## config.mk

```make
export PLATFORM = asap7
export DESIGN_NAME = bridge_cmd_responder
export DESIGN_NICKNAME = d
export VERILOG_FILES = /design/src/rtl/bridge_cmd_responder.sv
export SDC_FILE = /design/constraint.sdc
export NUM_CORES = 1
export LEC_CHECK = 0
export BUFFER_PORTS_ARGS = -buffer_cell BUFx2_ASAP7_75t_R
export CORE_ASPECT_RATIO = 0.6
export CORE_MARGIN = 3
export CORE_UTILIZATION = 49
export CORNER = BC
export DETAILED_ROUTE_END_ITERATION = 16
export GPL_ROUTABILITY_DRIVEN = 0
export GPL_TIMING_DRIVEN = 0
export PLACE_DENSITY = 0.82
export SLEW_MARGIN = 20
export SYNTH_ARGS = -nofsm -noshare
export SYNTH_HDL_FRONTEND = slang
export SYNTH_SLANG_ARGS = --single-unit
```

## constraint.sdc

```tcl
# times in ps, capacitances in fF
create_clock -name clk -period 315 [get_ports clk]
set_clock_uncertainty 10 [all_clocks]
set_input_delay 0 -clock clk [delete_from_list [all_inputs] [get_ports clk]]
set_output_delay 0 -clock clk [all_outputs]
set_load 0.5 [all_outputs]
```

## src/rtl/bridge_cmd_responder.sv

```systemverilog
// bridge_cmd_responder: accepts one host command at a time, answers status/unknown commands
// internally and dispatches the rest to per-command core handlers with a timeout guard.
module bridge_cmd_responder #(
    parameter int PARAM_WORDS    = 8,
    parameter int TIMEOUT_CYCLES = 65535
) (
    input  logic                      clk,
    input  logic                      reset_n,
    input  logic                      host_valid,
    input  logic [31:0]               host_word,
    input  logic [PARAM_WORDS*32-1:0] host_param,
    output logic                      host_done,
    output logic [31:0]               host_result,
    input  logic [7:0]                core_status,
    output logic [5:0]                hdl_valid,
    output logic [PARAM_WORDS*32-1:0] hdl_param,
    input  logic [5:0]                hdl_done,
    input  logic [6*32-1:0]           hdl_result
);
    typedef enum logic [1:0] {IDLE, DISPATCH, RESPOND, WAIT_DROP} state_t;

    localparam logic [31:0] TO_LAST = 32'(TIMEOUT_CYCLES - 1);

    state_t                    state_q, state_d;
    logic [5:0]                hdl_valid_q, hdl_valid_d;
    logic [PARAM_WORDS*32-1:0] hdl_param_q, hdl_param_d;
    logic [2:0]                idx_q, idx_d;
    logic [31:0]               cnt_q, cnt_d;
    logic                      host_done_q, host_done_d;
    logic [31:0]               host_result_q, host_result_d;
    logic [15:0]               id;
    logic                      tag_ok;
    logic [2:0]                dec_idx;
    logic                      dec_hit;
    logic                      expire;

    assign id      = host_word[15:0];
    assign tag_ok  = host_word[31:16] == 16'h434D;
    // index 7 marks an id with no handler
    assign dec_idx = id == 16'h0010 ? 3'd0 :
                     id == 16'h0011 ? 3'd1 :
                     id == 16'h0080 ? 3'd2 :
                     id == 16'h0082 ? 3'd3 :
                     id == 16'h008A ? 3'd4 :
                     id == 16'h008F ? 3'd5 : 3'd7;
    assign dec_hit = dec_idx != 3'd7;
    assign expire  = (TIMEOUT_CYCLES != 0) && (cnt_q == TO_LAST);

    always_comb begin
        state_d       = state_q;
        hdl_valid_d   = hdl_valid_q;
        hdl_param_d   = hdl_param_q;
        idx_d         = idx_q;
        cnt_d         = cnt_q;
        host_done_d   = 1'b0;
        host_result_d = 32'h0;
        case (state_q)
            IDLE: if (host_valid) begin
                hdl_param_d = host_param;
                idx_d       = dec_idx;
                cnt_d       = 32'h0;
                if (tag_ok && dec_hit) begin
                    hdl_valid_d = 6'b1 << dec_idx;
                    state_d     = DISPATCH;
                end else begin
                    host_done_d   = 1'b1;
                    host_result_d = (tag_ok && id == 16'h0000) ? {24'h0, core_status} : 32'd1;
                    state_d       = RESPOND;
                end
            end
            DISPATCH: begin
                cnt_d = &cnt_q ? cnt_q : cnt_q + 32'd1;
                if (hdl_done[idx_q] || expire) begin
                    hdl_valid_d   = 6'b0;
                    host_done_d   = 1'b1;
                    host_result_d = hdl_done[idx_q] ? hdl_result[{idx_q, 5'b0} +: 32] : 32'd2;
                    state_d       = RESPOND;
                end
            end
            RESPOND:   state_d = host_valid ? WAIT_DROP : IDLE;
            WAIT_DROP: state_d = host_valid ? WAIT_DROP : IDLE;
        endcase
    end

    always_ff @(posedge clk) begin
        if (!reset_n) begin
            state_q       <= IDLE;
            hdl_valid_q   <= '0;
            hdl_param_q   <= '0;
            idx_q         <= '0;
            cnt_q         <= '0;
            host_done_q   <= 1'b0;
            host_result_q <= '0;
        end else begin
            state_q       <= state_d;
            hdl_valid_q   <= hdl_valid_d;
            hdl_param_q   <= hdl_param_d;
            idx_q         <= idx_d;
            cnt_q         <= cnt_d;
            host_done_q   <= host_done_d;
            host_result_q <= host_result_d;
        end
    end

    assign host_done   = host_done_q;
    assign host_result = host_result_q;
    assign hdl_valid   = hdl_valid_q;
    assign hdl_param   = hdl_param_q;
endmodule

```

## asap7_excerpts/config.mk

```make
# From asap7/config.mk (excerpt)
# The design's config.mk overrides what is set with ?=.
export DONT_USE_CELLS          = *x1p*_ASAP7* *xp*_ASAP7*
export DONT_USE_CELLS          += SDF* ICG*
export IO_PLACER_H             ?= M4
export IO_PLACER_V             ?= M5
export MIN_ROUTING_LAYER       ?= M2
export MIN_CLK_ROUTING_LAYER   ?= M4
export MAX_ROUTING_LAYER       ?= M7
```

## asap7_excerpts/tech.lef

```lef
# From asap7/lef/asap7_tech_1x_201209.lef (excerpt)
LAYER M1
  TYPE ROUTING ;
  DIRECTION VERTICAL ;
  PITCH 0.036 ;
  WIDTH 0.018 ;
END M1
LAYER M2
  TYPE ROUTING ;
  DIRECTION HORIZONTAL ;
  WIDTH 0.018 ;
  PITCH 0.045 0.036 ;
END M2
LAYER M3
  TYPE ROUTING ;
  DIRECTION VERTICAL ;
  PITCH 0.036 ;
  WIDTH 0.018 ;
END M3
LAYER M4
  TYPE ROUTING ;
  DIRECTION HORIZONTAL ;
  PITCH 0.048 ;
  WIDTH 0.024 ;
END M4
LAYER M5
  TYPE ROUTING ;
  DIRECTION VERTICAL ;
  PITCH 0.048 ;
  WIDTH 0.024 ;
END M5
LAYER M6
  TYPE ROUTING ;
  DIRECTION HORIZONTAL ;
  PITCH 0.064 ;
  WIDTH 0.032 ;
END M6
LAYER M7
  TYPE ROUTING ;
  DIRECTION VERTICAL ;
  PITCH 0.064 ;
  WIDTH 0.032 ;
  TYPE ROUTING ;
  DIRECTION VERTICAL ;
END M7
# From asap7/lef/asap7sc7p5t_28_R_1x_220121a.lef (excerpt)
SITE asap7sc7p5t
  CLASS CORE ;
  SIZE 0.054 BY 0.270 ;
END asap7sc7p5t
```

## asap7_excerpts/setRC.tcl

```tcl
# From asap7/setRC.tcl (excerpt)
# kohm/um and fF/um, for estimates until the routed wires are extracted.
set_layer_rc -layer M2 -resistance 4.62311E-02 -capacitance 1.84542E-01
set_layer_rc -layer M3 -resistance 3.63251E-02 -capacitance 1.53955E-01
set_layer_rc -layer M4 -resistance 2.03083E-02 -capacitance 1.89434E-01
set_layer_rc -layer M5 -resistance 1.93005E-02 -capacitance 1.71593E-01
set_layer_rc -layer M6 -resistance 1.18619E-02 -capacitance 1.76146E-01
set_layer_rc -layer M7 -resistance 1.25311E-02 -capacitance 1.47030E-01
set_wire_rc -signal -resistance 3.23151E-02 -capacitance 1.73323E-01
set_wire_rc -clock -resistance 5.13971E-02 -capacitance 1.44549E-01
```

## asap7_excerpts/cells.lib

```liberty
/* Excerpt of the cell library that the flow read, with its values unchanged. Cells: for some kinds
   of gate, the type with the most instances after synthesis (run 1). Some cells of the worst setup
   path after layout (run 1) are included. Some of that path's arcs have their delay table, with
   only the index points near the path's slews and loads. Of an arc's conditions, only those that
   set its delay on the path are kept. All files have the units and conditions of the first. Other
   cells, attributes and tables are omitted. */
/* asap7/lib/NLDM/asap7sc7p5t_AO_RVT_FF_nldm_211120.lib.gz */
library (asap7sc7p5t_AO_RVT_FF_nldm_211120) {
  delay_model : table_lookup;
  capacitive_load_unit (1,ff);
  leakage_power_unit : "1pW";
  time_unit : "1ps";
  voltage_unit : "1V";
  nom_temperature : 0;
  nom_voltage : 0.77;
  operating_conditions (PVT_0P77V_0C) {
    process : 1;
    temperature : 0;
    voltage : 0.77;
  }
  lu_table_template (delay_template_7x7_x1) {
    variable_1 : input_net_transition;
    variable_2 : total_output_net_capacitance;
  }
  cell (AO211x2_ASAP7_75t_R) {
    area : 0.23328;
    pin (Y) {
      direction : output;
      function : "(A1 * A2) + (B) + (C)";
      timing () {
        related_pin : "C";
        timing_sense : positive_unate;
        timing_type : combinational;
        when : "(A1 * !A2 * !B)";
        cell_rise (delay_template_7x7_x1) {
          index_1 ("40, 80");
          index_2 ("1.44, 2.88, 5.76");
          values ( \
            "24.797, 27.4195, 31.8221", \
            "31.0113, 33.7916, 38.3224" \
          );
        }
      }
    }
    pin (A1) {
      direction : input;
      capacitance : 0.99904;
    }
    pin (A2) {
      direction : input;
      capacitance : 0.946684;
    }
    pin (B) {
      direction : input;
      capacitance : 0.903784;
    }
    pin (C) {
      direction : input;
      capacitance : 0.944065;
    }
  }
  cell (AO32x1_ASAP7_75t_R) {
    area : 0.11664;
    pin (Y) {
      direction : output;
      function : "(A1 * A2 * A3) + (B1 * B2)";
      timing () {
        related_pin : "A3";
        timing_sense : positive_unate;
        timing_type : combinational;
        when : "(A1 * A2 * !B1 * !B2)";
        cell_rise (delay_template_7x7_x1) {
          index_1 ("5, 10");
          index_2 ("0.72, 1.44");
          values ( \
            "17.1115, 19.6371", \
            "17.8374, 20.3667" \
          );
        }
      }
    }
    pin (A1) {
      direction : input;
      capacitance : 0.555933;
    }
    pin (A2) {
      direction : input;
      capacitance : 0.469737;
    }
    pin (A3) {
      direction : input;
      capacitance : 0.517448;
    }
    pin (B1) {
      direction : input;
      capacitance : 0.485909;
    }
    pin (B2) {
      direction : input;
      capacitance : 0.443089;
    }
  }
}
/* asap7/lib/NLDM/asap7sc7p5t_INVBUF_RVT_FF_nldm_220122.lib.gz */
library (asap7sc7p5t_INVBUF_RVT_FF_nldm_211120) {
  lu_table_template (delay_template_7x7_x1) {
    variable_1 : input_net_transition;
    variable_2 : total_output_net_capacitance;
  }
  cell (BUFx2_ASAP7_75t_R) {
    area : 0.0729;
    pin (Y) {
      direction : output;
      function : "A";
      timing () {
        related_pin : "A";
        timing_sense : positive_unate;
        timing_type : combinational;
        cell_rise (delay_template_7x7_x1) {
          index_1 ("5, 10, 20, 40");
          index_2 ("1.44, 2.88, 5.76, 11.52");
          values ( \
            "12.833, 15.1458, 19.2469, 27.0069", \
            "14.375, 16.6819, 20.7855, 28.5441", \
            "17.1077, 19.4002, 23.4934, 31.2509", \
            "20.8177, 23.184, 27.2907, 35.1222" \
          );
        }
      }
    }
    pin (A) {
      direction : input;
      capacitance : 0.577042;
    }
  }
  cell (INVx1_ASAP7_75t_R) {
    area : 0.04374;
    leakage_power () {
      value : 32.6162;
    }
    pin (Y) {
      direction : output;
      function : "!A";
      timing () {
        related_pin : "A";
        timing_sense : negative_unate;
        timing_type : combinational;
        cell_rise (delay_template_7x7_x1) {
          index_1 ("20, 40, 80, 160");
          index_2 ("5.76, 11.52, 23.04");
          values ( \
            "23.6779, 38.7117, 68.7532", \
            "30.6086, 45.8807, 76.0423", \
            "41.2033, 59.6935, 89.9615", \
            "55.8996, 80.5968, 117.616" \
          );
        }
      }
    }
    pin (A) {
      direction : input;
      capacitance : 0.683716;
    }
  }
}
/* asap7/lib/NLDM/asap7sc7p5t_OA_RVT_FF_nldm_211120.lib.gz */
library (asap7sc7p5t_OA_RVT_FF_nldm_211120) {
  cell (OA211x2_ASAP7_75t_R) {
    area : 0.11664;
    leakage_power () {
      value : 109.87;
    }
    pin (Y) {
      direction : output;
      function : "(A1 * B * C) + (A2 * B * C)";
    }
    pin (A1) {
      direction : input;
      capacitance : 0.541166;
    }
    pin (A2) {
      direction : input;
      capacitance : 0.570419;
    }
    pin (B) {
      direction : input;
      capacitance : 0.437017;
    }
    pin (C) {
      direction : input;
      capacitance : 0.447261;
    }
  }
}
/* asap7/lib/NLDM/asap7sc7p5t_SIMPLE_RVT_FF_nldm_211120.lib.gz */
library (asap7sc7p5t_SIMPLE_RVT_FF_nldm_250407) {
  lu_table_template (delay_template_7x7) {
    variable_1 : input_net_transition;
    variable_2 : total_output_net_capacitance;
  }
  cell (AND3x1_ASAP7_75t_R) {
    area : 0.08748;
    pin (Y) {
      direction : output;
      function : "(A * B * C)";
      timing () {
        related_pin : "B";
        timing_sense : positive_unate;
        timing_type : combinational;
        cell_rise (delay_template_7x7) {
          index_1 ("20, 40");
          index_2 ("1.44, 2.88");
          values ( \
            "22.1907, 26.653", \
            "24.9614, 29.5257" \
          );
        }
      }
    }
    pin (A) {
      direction : input;
      capacitance : 0.653322;
    }
    pin (B) {
      direction : input;
      capacitance : 0.612447;
    }
    pin (C) {
      direction : input;
      capacitance : 0.645417;
    }
  }
}
/* asap7/lib/NLDM/asap7sc7p5t_SEQ_RVT_FF_nldm_220123.lib */
library (asap7sc7p5t_SEQ_RVT_FF_nldm_220123) {
  lu_table_template (delay_template_7x7) {
    variable_1 : input_net_transition;
    variable_2 : total_output_net_capacitance;
  }
  cell (DFFHQNx1_ASAP7_75t_R) {
    area : 0.2916;
    leakage_power () {
      value : 150.698;
    }
    pin (QN) {
      direction : output;
      function : "IQN";
      timing () {
        related_pin : "CLK";
        timing_sense : non_unate;
        timing_type : rising_edge;
        cell_fall (delay_template_7x7) {
          index_1 ("5, 10, 20");
          index_2 ("5.76, 11.52");
          values ( \
            "50.4255, 65.2031", \
            "51.954, 66.7169", \
            "54.6668, 69.46" \
          );
        }
      }
    }
    pin (CLK) {
      direction : input;
      capacitance : 0.52201;
    }
    pin (D) {
      direction : input;
      capacitance : 0.62135;
    }
    ff (IQN,IQNN) {
      clocked_on : "CLK";
      next_state : "!D";
    }
  }
}
```

# After elaboration in Yosys (flattened, before gate mapping)
# Index checks and enable logic that the tools add are counted.
# totals
inputBits	497
reg_bits	332
# op_classes
mux	30
n_reduce_logical	12
eq_ne	16
addsub	1
shift	2
n_lt_le_gt_ge	1
# op_table
cell	n
$shiftx 192x9->32	1
$mux 32	4
$pmux 32 s2	2
$eq 16x8->1 const B	4
$add 32x1->32 const B	1
$eq 16x5->1 const B	2
$eq 32x16->1 const B	1
$reduce_and 32->1	1
$mux 8	3
$mux 6	3
$eq 16x15->1 const B	1
$logic_not 16->1	1
$mux 2	6
$mux 3	4
$pmux 6 s2	1
$ne 2x2->1 const B	4
$pmux 2 s3	1
$shl 1x3->6 const A	1
$eq 2x2->1 const B	2
$lt 3x4->1 const B	1
$mux 1	4
$reduce_and 2->1	2
$reduce_and 4->1	1
$bmux 1 s3	1
9 further kinds	10

# Longest topological paths before layout
# Gate-level depths: netlist (run 1).
# depth
ltp_word	12
depth_mapped	8

# Least setup slack after synthesis (run 1)
# Ideal clock, no wire load.
# synth_timing
kind	register -> register
startpoint	reg cnt_q[3]
endpoint	reg cnt_q[26]
path_slack_ps	54.0
setup_time_ps	15.2
t_required_ps	289.8
path_stages_with_launch	9
t_arrival_ps	235.8
period_less_slack_ps	261.0
cell_sequence	DFFHQNx1 OR5x1 OR5x1 BUFx3 OA31x2 NOR2x2 BUFx12f AO21x1 AND3x2
# synth_between
elab_chain_cells	3
# synth_rtl
element	line_no	rtl
start, declared	28	logic [31:0] cnt_q, cnt_d;
start signal, assigned	99	cnt_q <= cnt_d;
$add 32x1->32 or $reduce_and 32->1 (tied branches)	72	cnt_d = &cnt_q ? cnt_q : cnt_q + 32'd1;
$mux 32 or $ne 2x2->1 (tied branches)	-	
$pmux 32 s2 or $reduce_and 3->1 (tied branches)	-	
# Several ways; a longest one is shown, not always the timed one. The select of a mux whose other input is x is not followed.
# A chain may end at the register's enable or synchronous reset.

# Worst setup path in the final report (run 1)
# layout_timing
startpoint	reg idx_q[0]
endpoint	reg host_result_q[2], in the netlist host_result[2]
# layout_between
elab_chain_cells	5
# layout_rtl
element	line_no	rtl
start, declared	27	logic [2:0] idx_q, idx_d;
start signal, assigned	98	idx_q <= idx_d;
parallel branches: the longest is 3 deep, another holds $shiftx 192x9->32	-	
$mux 32 (*)	73	if (hdl_done[idx_q] || expire) begin
$pmux 32 s2 (*)	57	case (state_q)
end signal, assigned	101	host_result_q <= host_result_d;
end, declared	30	logic [31:0] host_result_q, host_result_d;
# Mark *: on every way between the ends. The select of a mux whose other input is x is not followed.

# Use of the excerpt's cells after synthesis (run 1)
# synth_cell_usage
cell_type	n	total_area_um2
INVx1	395	17.277
DFFHQNx1	332	96.811
OA211x2	309	36.042
BUFx2	133	9.696
AO32x1	36	4.199
AND3x1	16	1.400
AO211x2	2	0.467
types not in the excerpt (27)	682	63.306
all cells	1905	229.198

# Slew, load and delay along the final worst setup path (run 1)
# Extracted parasitics: loads include the wires, and delays are computed at the effective capacitance, not at the whole load.
# layout_launch
kind	register -> register
launch_clk_at_ps	68.0
# layout_arcs
cell_type	arc	edges	wire_delay_in_ps	in_slew_ps	fanout	load_cap_fF	arc_delay_ps
DFFHQNx1	CLK -> QN	rise -> fall	0.0	15.1	8	7.60	57.1
INVx1	A -> Y	fall -> rise	1.7	50.1	9	8.52	40.4
AO211x2	C -> Y	rise -> rise	0.8	61.4	1	0.57	26.5
AO32x1	A3 -> Y	rise -> rise	0.0	7.6	1	0.73	17.5
BUFx2	A -> Y	rise -> rise	0.1	10.0	6	6.16	21.0
AND3x1	B -> Y	rise -> rise	0.6	22.1	3	2.39	25.2
BUFx2	A -> Y	rise -> rise	0.4	19.6	10	8.35	25.8
AO22x1	B2 -> Y	rise -> rise	2.4	30.5	1	0.84	21.5
BUFx2	A -> Y	rise -> rise	0.1	10.1	1	0.68	13.2
BUFx2	A -> Y	rise -> rise	0.0	5.4	1	0.75	11.8
BUFx2	A -> Y	rise -> rise	0.1	5.6	1	0.79	11.9
# layout_path_end
t_arrival_ps	346.1
t_required_ps	365.5
path_slack_ps	19.5

==> results of run 1 <==
[per-layer routing]
layer,part of all wire,global-route usage
M7,0.0022,0.000590
M2,0.23,0.291
M3,0.41,0.307
M6,0.0079,0.00216
M5,0.16,0.137
M4,0.19,0.0958
[worst max-delay path, stage by stage (launching register included)]
cell	delay, ps
DFFHQNx1	57
INVx1	40
AO211x2	26
AO32x1	17
BUFx2	21
AND3x1	25
BUFx2	26
AO22x1	21
BUFx2	13
BUFx2	12
BUFx2	12
[logic make-up (layout without fill, tap and decap cells)]
family / count (synthesis) / count (layout) / synth area share
buffers and inverters: 533 / 2626 / 0.121
xor gates and xnor gates: 3 / 3 / 0.00216
DFF: 332 / 332 / 0.422
AOI/OAI and AO/OA: 494 / 494 / 0.242
and+or+nand+nor: 543 / 543 / 0.213
[path summary, 6_finish.rpt]
| check | start | end | slack (ps) | cells past startpoint |
|---|---|---|---|---|
| min | host_param[127] | hdl_param[127] | -24 | 5 |
| max reg2reg | idx_q[0] | host_result[2] | 19 | 10 |
| max | idx_q[0] | host_result[2] | 19 | 10 |
| min reg2reg | cnt_q[12] | cnt_q[12] | 36 | 1 |
[area by class of cell]
type | count | area (um^2) | area share
Sequential cell | 332 | 96.8 | 0.247
Inverter | 395 | 17.3 | 0.0441
Multi-Input combinational cell | 1040 | 105 | 0.267
Timing Repair Buffer | 2063 | 150 | 0.384
Clock inverter | 4 | 0.408 | 0.00104
Tap cell | 153 | 4.46 | 0.0114
Buffer | 138 | 10.4 | 0.0265
Clock buffer | 26 | 7.20 | 0.0184
[power breakdown]
group	internal (mW)	switching [mW]	total [mW]
logic	0.940	0.676	1.62
clock network	0.660	0.611	1.27
registers	1.74	0.0542	1.79
total	3.34	1.34	4.68
[state kept, by name (all words and copies together), names as in the netlist]
| signal | count |
|---|---|
| idx_q | 3 |
| state_q | 2 |
| hdl_param | 256 |
| host_done | 1 |
| host_result | 32 |
| cnt_q | 32 |
| hdl_valid | 6 |
[cell usage in the layout, fill, tap and decap left out, types with 12 or more instances in the layout]
cell type / synthesis / final
NOR2x1: 12 / 12
AO21x1: 87 / 87
OAI21x1: 19 / 19
OR3x1: 22 / 22
BUFx16f: 0 / 14
OA211x2: 309 / 309
OR2x2: 297 / 297
INVx1: 395 / 395
NAND2x1: 38 / 38
OR4x1: 15 / 15
AND3x1: 16 / 16
OA21x2: 24 / 24
DFFHQNx1: 332 / 332
BUFx2: 133 / 2198
AND4x1: 12 / 12
AND2x2: 107 / 107
AO32x1: 36 / 36
[repair_timing]
action                    CTS  global route
hold endpoints to repair  311           306
setup buffers               0             0
hold buffers              579           693
==> reports/results.txt, run 1 <==
RSZ-0062 raised after global routing -> false
Mapped Area -> 229 um^2
WP data arrival -> 346 ps
Core Box Area -> 459 um^2
die height -> 22.8 um
TritonCTS clock tree -> done
ranking of synthesized cells by area -> DFFHQNx1 (42%), OA211x2 (16%), OR2x2 (11%), INVx1 (7.5%), BUFx2 (4.2%)
M4 wire len -> 2730 um
antenna cells -> 0
Worst Path Max Fanout -> 10
worst hold slack -> -24.4 ps
Root Driver -> BUFx8
Yosys cell types -> 34
Max VDD drop -> 6.89 mV
CTS Sinks -> 332
ys flop type -> DFFHQNx1
Setup Viol. Count Final -> 0
M3 wire len -> 5910 um
synth-to-layout area growth -> 70.9%
pwr dens -> 11900 mW/mm^2
non-filler instance count after layout -> 4151
TritonRoute pass-1 iters -> 5
Critical Path Start Type -> flop
Synth top area share -> 0.422
syn nets -> 2402
Die W -> 33.9 um
DRT Wirelength -> 14300 um
M2 WL -> 3280 um
CTS Buffer Depth -> 3
number of fill cells -> 1494
Tot GR Track Use -> 0.167
Core Util, Final -> 0.853
Initial Utilization -> 0.499
failing checks -> hold timing
Pleak -> 254 nW
Setup CP Type -> reg -> reg
count leader, synth -> INVx1
Wirelength per Cell -> 3.45 um
status -> finished, violations left
Post-DP Area -> 291 um^2
first-pass GRT wire length -> 15500 um
num ports -> 792
Vias/cell -> 7.60
fmax -> 3.38 GHz
htree depth -> 1
Worst-path clk slew -> 20 ps
Final ANT Viol Nets -> 0
cts bufs inserted -> 17
Setup crit end kind -> flop
initial DRC count -> 819
IO buf count -> 791
crit share post-route -> 0.938
Worst slew margin -> 0.808
largest net degree at the start of global routing -> 29
DRC violations left -> 0
share of layout cells above drive strength 1 -> 0.745
Post-DP HPWL -> 8360 um
vias in the first global route -> 23800
asr flop ratio synth -> 0
Via Count -> 31500
post-synth top area cell -> DFFHQNx1
synth warn -> 1
placed insts -> 2849
#FFs+latches synth -> 332
row count -> 61
crit path time final -> 296 ps
final worst slack -> 19.5 ps
Min-Delay Path Class -> in -> reg
CTS resizes -> 0
die area -> 772 um^2
Final Hold Fails -> 162
final instance area -> 392 um^2
Commonest cells post-synth -> INVx1 (395), DFFHQNx1 (332), OA211x2 (309), OR2x2 (297), BUFx2 (133)
dpl ws -> 32.4 ps
latest clock arrival within the worst-skew pair -> 69 ps
instance count of the mapped netlist -> 1905
worst slew pin tran -> 61.6 ps
setup TNS -> 0 ps
register area share after synthesis -> 0.422
syn avg cell area -> 0.120 um^2
GR Overflow Total -> 0
PnR Total Power -> 4.68 mW
WP data required -> 366 ps
# nets final -> 4484
Max Cap Viol -> 0
Max Slew Vio Count -> 0
(Power assumes the default switching activity.)
==> run 2: changes to the inputs <==
ABC_AREA = 1   (was not set)
CORE_UTILIZATION = 50   (was 49)
GPL_TIMING_DRIVEN = not set   (was 0)
==> run 2 against run 1 <==
The run still ends with hold timing unresolved. Cell area is 0.73% higher. Area after synthesis increased by 5.1%. Maximum frequency increased by 5.9%. Critical path depth decreased by 4. First-iteration DRC count shrank 12%. Setup slack improved by 17 ps. Sequential share of layout area is 0.18 points lower. Critical path type unchanged. Critical endpoint is now hdl_param[62].
==> reports/results.txt, run 2 <==
Post-DP HPWL -> 7750 um (-7.3%)
status -> finished, violations left
count leader, synth -> OA21x2
antenna cells -> 0 (unchanged)
Worst-path clk slew -> 16 ps (-4 ps)
GR Overflow Total -> 0 (unchanged)
Worst slew margin -> 0.443 (-0.365)
Max Cap Viol -> 0 (unchanged)
instance count of the mapped netlist -> 1978 (+3.8%)
initial DRC count -> 717 (-12%)
crit share post-route -> 0.886 (-0.0524)
vias in the first global route -> 23100 (-2.7%)
Tot GR Track Use -> 0.157 (-0.00964)
setup TNS -> 0 ps (unchanged)
compound-cell area share of the yosys netlist -> 0.362 (+0.121)
Initial Utilization -> 0.508 (+0.00900)
TritonCTS clock tree -> done
largest net degree at the start of global routing -> 149 (+410%)
CTS Buffer Depth -> 3 (unchanged)
Root Driver -> BUFx8
Min-Delay Path Class -> in -> reg
M4 wire len -> 2460 um (-9.7%)
die height -> 23 um (+1.1%)
Setup Viol. Count Final -> 0 (unchanged)
Largest register FFs -> 256 (unchanged)
share of layout cells above drive strength 1 -> 0.729 (-0.0154)
crit path time final -> 279 ps (-16.5 ps)
Hold Crit Start -> hdl_result[167]
IO buf count -> 791 (unchanged)
Final ANT Viol Nets -> 0 (unchanged)
worst slew pin tran -> 178 ps (+117 ps)
latest clock arrival within the worst-skew pair -> 71 ps (+2 ps)
asr flop ratio synth -> 0 (unchanged)
failing checks -> hold timing
Commonest cells post-synth -> OA21x2 (711), INVx1 (359), DFFHQNx1 (332), BUFx2 (137), NAND2x1 (69)
Critical Path Start -> state_q[1]
xor/xnor share of the synthesized area -> 0.00266 (+0.000501)
M3 wire len -> 5890 um (-0.29%)
row count -> 62 (+1.6%)
ranking of synthesized cells by area -> DFFHQNx1 (40%), OA21x2 (30%), INVx1 (6.5%), BUFx2 (4.1%), NAND3x1 (3.3%)
post-synth top area cell -> DFFHQNx1
Simple-Gate Fraction of Synth Area -> 0.124 (-0.0886)
RSZ-0062 raised after global routing -> false
ys flop type -> DFFHQNx1
Via Count -> 29700 (-5.8%)
main combinational cell family by area after synthesis -> compound AO/OA/AOI/OAI gates
final instance area -> 395 um^2 (+0.73%)
worst r2r src -> state_q[1]
# nets final -> 4429 (-1.2%)
placed insts -> 2814 (-1.2%)
Final Hold Fails -> 204 (+26%)
commonest cells after routing, fill and taps aside -> BUFx2 (2047), OA21x2 (711), INVx1 (357)
cts bufs inserted -> 17 (unchanged)
first-pass GRT wire length -> 15100 um (-2.8%)
area of the multi-input gates -> 118 um^2 (+13%)
DRT Wirelength -> 13500 um (-5.6%)
worst hold slack -> -35.5 ps (-11.1 ps)
register area share after synthesis -> 0.402 (-0.0204)
Core Box Area -> 474 um^2 (+3.2%)
syn avg cell area -> 0.122 um^2 (+1.2%)
synth-to-layout area growth -> 63.8%
CTS resizes -> 0 (unchanged)
Wirelength per Cell -> 3.30 um (-4.4%)
Adder-Cell Fraction of Synth Area -> 0 (unchanged)
Max Slew Vio Count -> 0 (unchanged)
Setup CP Type -> reg -> reg
DRC violations left -> 0 (unchanged)
Die W -> 34.3 um (+1.2%)
syn nets -> 2475 (+3.0%)
sequential cell area -> 96.8 um^2 (unchanged)
htree depth -> 1 (unchanged)
Post-CTS Setup Inserts -> 0 (unchanged)
pwr dens -> 11200 mW/mm^2 (-6.1%)
Mapped Area -> 241 um^2 (+5.1%)
Vias/cell -> 7.25 (-4.6%)
non-filler instance count after layout -> 4097 (-1.3%)
#FFs+latches synth -> 332 (unchanged)
number of fill cells -> 1505 (+0.74%)
die area -> 790 um^2 (+2.3%)
Pleak -> 247 nW (-2.8%)
WP data required -> 369 ps (+4 ps)
Worst Path Max Fanout -> 148 (+138)
M2 WL -> 3140 um (-4.4%)
Max VDD drop -> 6.91 mV (+0.31%)
Setup crit end kind -> flop
Post-DP Area -> 296 um^2 (+1.6%)
synth warn -> 1 (unchanged)
WP data arrival -> 333 ps (-13 ps)
TritonRoute pass-1 iters -> 7 (+2)
num ports -> 792 (unchanged)
Yosys cell types -> 23 (-32%)
most common cell after layout, fill and taps aside -> BUFx2
fmax -> 3.58 GHz (+5.9%)
CTS Sinks -> 332 (unchanged)
Synth top area share -> 0.402 (-0.0204)
Critical Path Start Type -> flop
run 2: cell count changes after synthesis, moves of 36 or more:
cell     delta
INVx1      -36
AOI21x1    +50
AND2x2     -88
NOR2x1     +52
NAND3x1    +49
AO32x1     -36
OA211x2   -309
OR2x2     -269
OA21x2    +687
run 2: kinds of logic (layout without fill, tap and decap cells):
group,after synthesis,after routing
buffers and inverters,500,2463
xor gates and xnor gates,4,4
AOI/OAI and AO/OA,851,851
and+or+nand+nor,291,291
DFF,332,332
run 2: layout make-up:
cell class                      count  area share
Clock inverter                      3     0.00207
Clock buffer                       25      0.0157
Tap cell                          156      0.0115
Sequential cell                   332       0.245
Inverter                          359      0.0399
Timing Repair Buffer             2076       0.386
Multi-Input combinational cell   1146       0.299
run 2: routing by layer:
metal,GRT usage,share of wire
M7,0,0.0016
M6,0.00730,0.0052
M5,0.127,0.14
M2,0.247,0.23
M4,0.118,0.18
M3,0.288,0.44
run 2: worst paths after layout:
path / slack [ps] / cells after the start / endpoint
setup / recovery: 36 / 6 / hdl_param[62]
hold reg to reg: 34 / 3 / hdl_valid[2]
hold / removal: -35 / 5 / host_result[7]
setup reg to reg: 36 / 6 / hdl_param[62]
run 2: per-stage QoR:
stage / power [mW] / util / hold slack [ps] / worst slack (ps)
after floorplan: 2.47 / - / -9.61 / 78.4
after global placement: 2.80 / 0.625 / 7.14 / 46.8
after CTS: 4.08 / 0.727 / -66.1 / 46.0
after detailed placement: 2.81 / 0.625 / 7.22 / 39.6
final: 4.43 / 0.833 / -35.5 / 36.0
after global routing: 4.47 / 0.833 / -37.0 / 32.2
run 2: repair_timing:
item	CTS	global route
hold endpoints to repair	312	301
endpoints found under the setup margin	0	0
hold buffers	570	685
run 2: worst max-delay path, cell delays in order (launching register included):
cell	delay (ps)
DFFHQNx1	47
AND3x4	44
INVx3	18
BUFx24	29
OA21x2	42
BUFx2	14
BUFx2	13
run 2: report_power, final:
| group | internal (mW) | switching [mW] |
|---|---|---|
| clock network | 0.557 | 0.601 |
| logic | 0.869 | 0.621 |
| registers | 1.73 | 0.0517 |
| total | 3.15 | 1.27 |
==> run 3: changes to the inputs <==
clock period = 280 ps   (was 315 ps; I/O delays follow)
==> run 3 against run 2 <==
The flow finishes with violations (hold timing, setup timing). Cell count up 0.12%. Count of clock-buffer cells in the layout up 2. Flip-flop and latch count unchanged. Largest cell class unchanged. Highest routed layer unchanged. Routed wire length up 1.8%. Core utilization up 0.14 points. Via count up 1.3%. Setup slack worse by 58 ps. Hold slack worse by 12 ps. Register-to-register slack worse by 58 ps. Power up 14%. Global-route usage down 0.078 points. Die area unchanged.
==> reports/results.txt, run 3 (same netlist as run 2, synthesis figures left out) <==
worst hold slack -> -47.4 ps (-11.9 ps)
RSZ-0062 raised after global routing -> false
crit share post-route -> 1.08 (+0.192)
Final ANT Viol Nets -> 0 (unchanged)
fmax -> 3.31 GHz (-7.5%)
Die W -> 34.3 um (unchanged)
failing checks -> hold timing, setup timing
Pleak -> 248 nW (+0.43%)
Core Box Area -> 474 um^2 (unchanged)
# nets final -> 4433 (+0.090%)
Post-CTS Setup Inserts -> 0 (unchanged)
Wirelength per Cell -> 3.36 um (+1.7%)
first-pass GRT wire length -> 15000 um (-0.33%)
TritonRoute pass-1 iters -> 4 (-3)
Critical Path Start Type -> flop
antenna cells -> 0 (unchanged)
Max VDD drop -> 11.0 mV (+60%)
Max Cap Viol -> 0 (unchanged)
status -> finished, violations left
most common cell after layout, fill and taps aside -> BUFx2
initial DRC count -> 672 (-6.3%)
Largest register FFs -> 256 (unchanged)
Post-DP HPWL -> 7780 um (+0.34%)
synth-to-layout area growth -> 64.1%
num ports -> 792 (unchanged)
commonest cells after routing, fill and taps aside -> BUFx2 (2047), OA21x2 (711), INVx1 (357)
DRC violations left -> 0 (unchanged)
Hold Path Cell Cnt -> 4 (-1)
Initial Utilization -> 0.508 (unchanged)
row count -> 62 (unchanged)
Final Hold Fails -> 184 (-9.8%)
CTS Sinks -> 332 (unchanged)
Tot GR Track Use -> 0.156 (-0.000781)
IO buf count -> 791 (unchanged)
htree depth -> 1 (unchanged)
M2 WL -> 3180 um (+1.3%)
pwr dens -> 12800 mW/mm^2 (+14%)
Worst Path Max Fanout -> 104 (-30%)
Worst-path clk slew -> 19 ps (+3 ps)
Worst slew margin -> 0.338 (-0.105)
GR Overflow Total -> 0 (unchanged)
die height -> 23 um (unchanged)
final worst slack -> -21.7 ps (-57.7 ps)
TritonCTS clock tree -> done
Max Slew Vio Count -> 0 (unchanged)
share of layout cells above drive strength 1 -> 0.730 (about the same)
Min-Delay Path Class -> in -> reg
Vias/cell -> 7.33 (+1.2%)
M4 wire len -> 2760 um (+12%)
WP data required -> 334 ps (-35 ps)
M3 wire len -> 5790 um (-1.8%)
Via Count -> 30100 (+1.3%)
cts bufs inserted -> 17 (unchanged)
crit path time final -> 302 ps (+22.7 ps)
CTS Buffer Depth -> 3 (unchanged)
setup TNS -> -724 ps (-724 ps)
vias in the first global route -> 23200 (+0.19%)
PnR Total Power -> 5.05 mW (+14%)
WP data arrival -> 356 ps (+23 ps)
worst slew pin tran -> 212 ps (+33.5 ps)
DRT Wirelength -> 13800 um (+1.8%)
Root Driver -> BUFx8
die area -> 790 um^2 (unchanged)
Setup Viol. Count Final -> 52 (+52)
largest net degree at the start of global routing -> 105 (-30%)
R2R depth -> 5 (-1)
latest clock arrival within the worst-skew pair -> 71 ps (about the same)
Setup crit end kind -> flop
Setup CP Type -> reg -> reg
run 3: through the flow:
stage	hold slack [ps]	instances	setup WS (ps)	cell area, um^2	util
2_1_floorplan	-9.61	1978	43.4	241	-
3_3_place_gp	7.08	2819	17.0	297	0.626
3_5_place_dp	7.24	2819	8.37	297	0.626
4_1_cts	-66.1	3418	11.7	345	0.729
5_1_grt	-50.4	4102	1.49	395	0.834
6_report	-47.4	4102	-21.7	395	0.834
run 3: worst max-delay path: stages, from the launching register on:
cell      delay, ps
DFFHQNx1         47
AND3x4           41
INVx3            34
BUFx24           35
OA21x2           45
BUFx2            17
run 3: timing repair:
item / in CTS / in global routing
gates resized for setup: 0 / 2
setup endpoints to repair: 0 / 2
hold endpoints to repair: 313 / 312
hold buffers: 570 / 684
run 3: final timing paths:
kind                                      start              to  slack, ps
worst max-delay path                 state_q[1]   hdl_param[97]        -22
worst min-delay path            hdl_result[165]  host_result[5]        -47
worst max register to register       state_q[1]   hdl_param[97]        -22
worst min register to register     hdl_valid[1]    hdl_valid[1]         35
run 3: metal layers:
metal  vias up  track usage  part of all wire
M7           -     0.000923            0.0015
M6          12      0.00662            0.0059
M5          49        0.124              0.14
M4         985        0.115              0.20
M3        3923        0.285              0.42
M2       14800        0.251              0.23
M1       10300            -                 -
run 3: area by class of cell:
class	count	area, um^2
timing repair buffer	2080	153
clock buffer	27	6.84
multi-input combinational	1146	118
inverter	359	15.7
sequential	332	96.8
fill	1505	78.5
tap	156	4.55
clock inverter	2	0.219
run 3: power by group:
part	internal, mW	total [mW]	switching, mW	leakage, nW
sequential	1.94	2.00	0.0587	53.7
combinational	0.978	1.69	0.708	187
clock	0.688	1.36	0.675	6.88
total	3.61	5.05	1.44	248
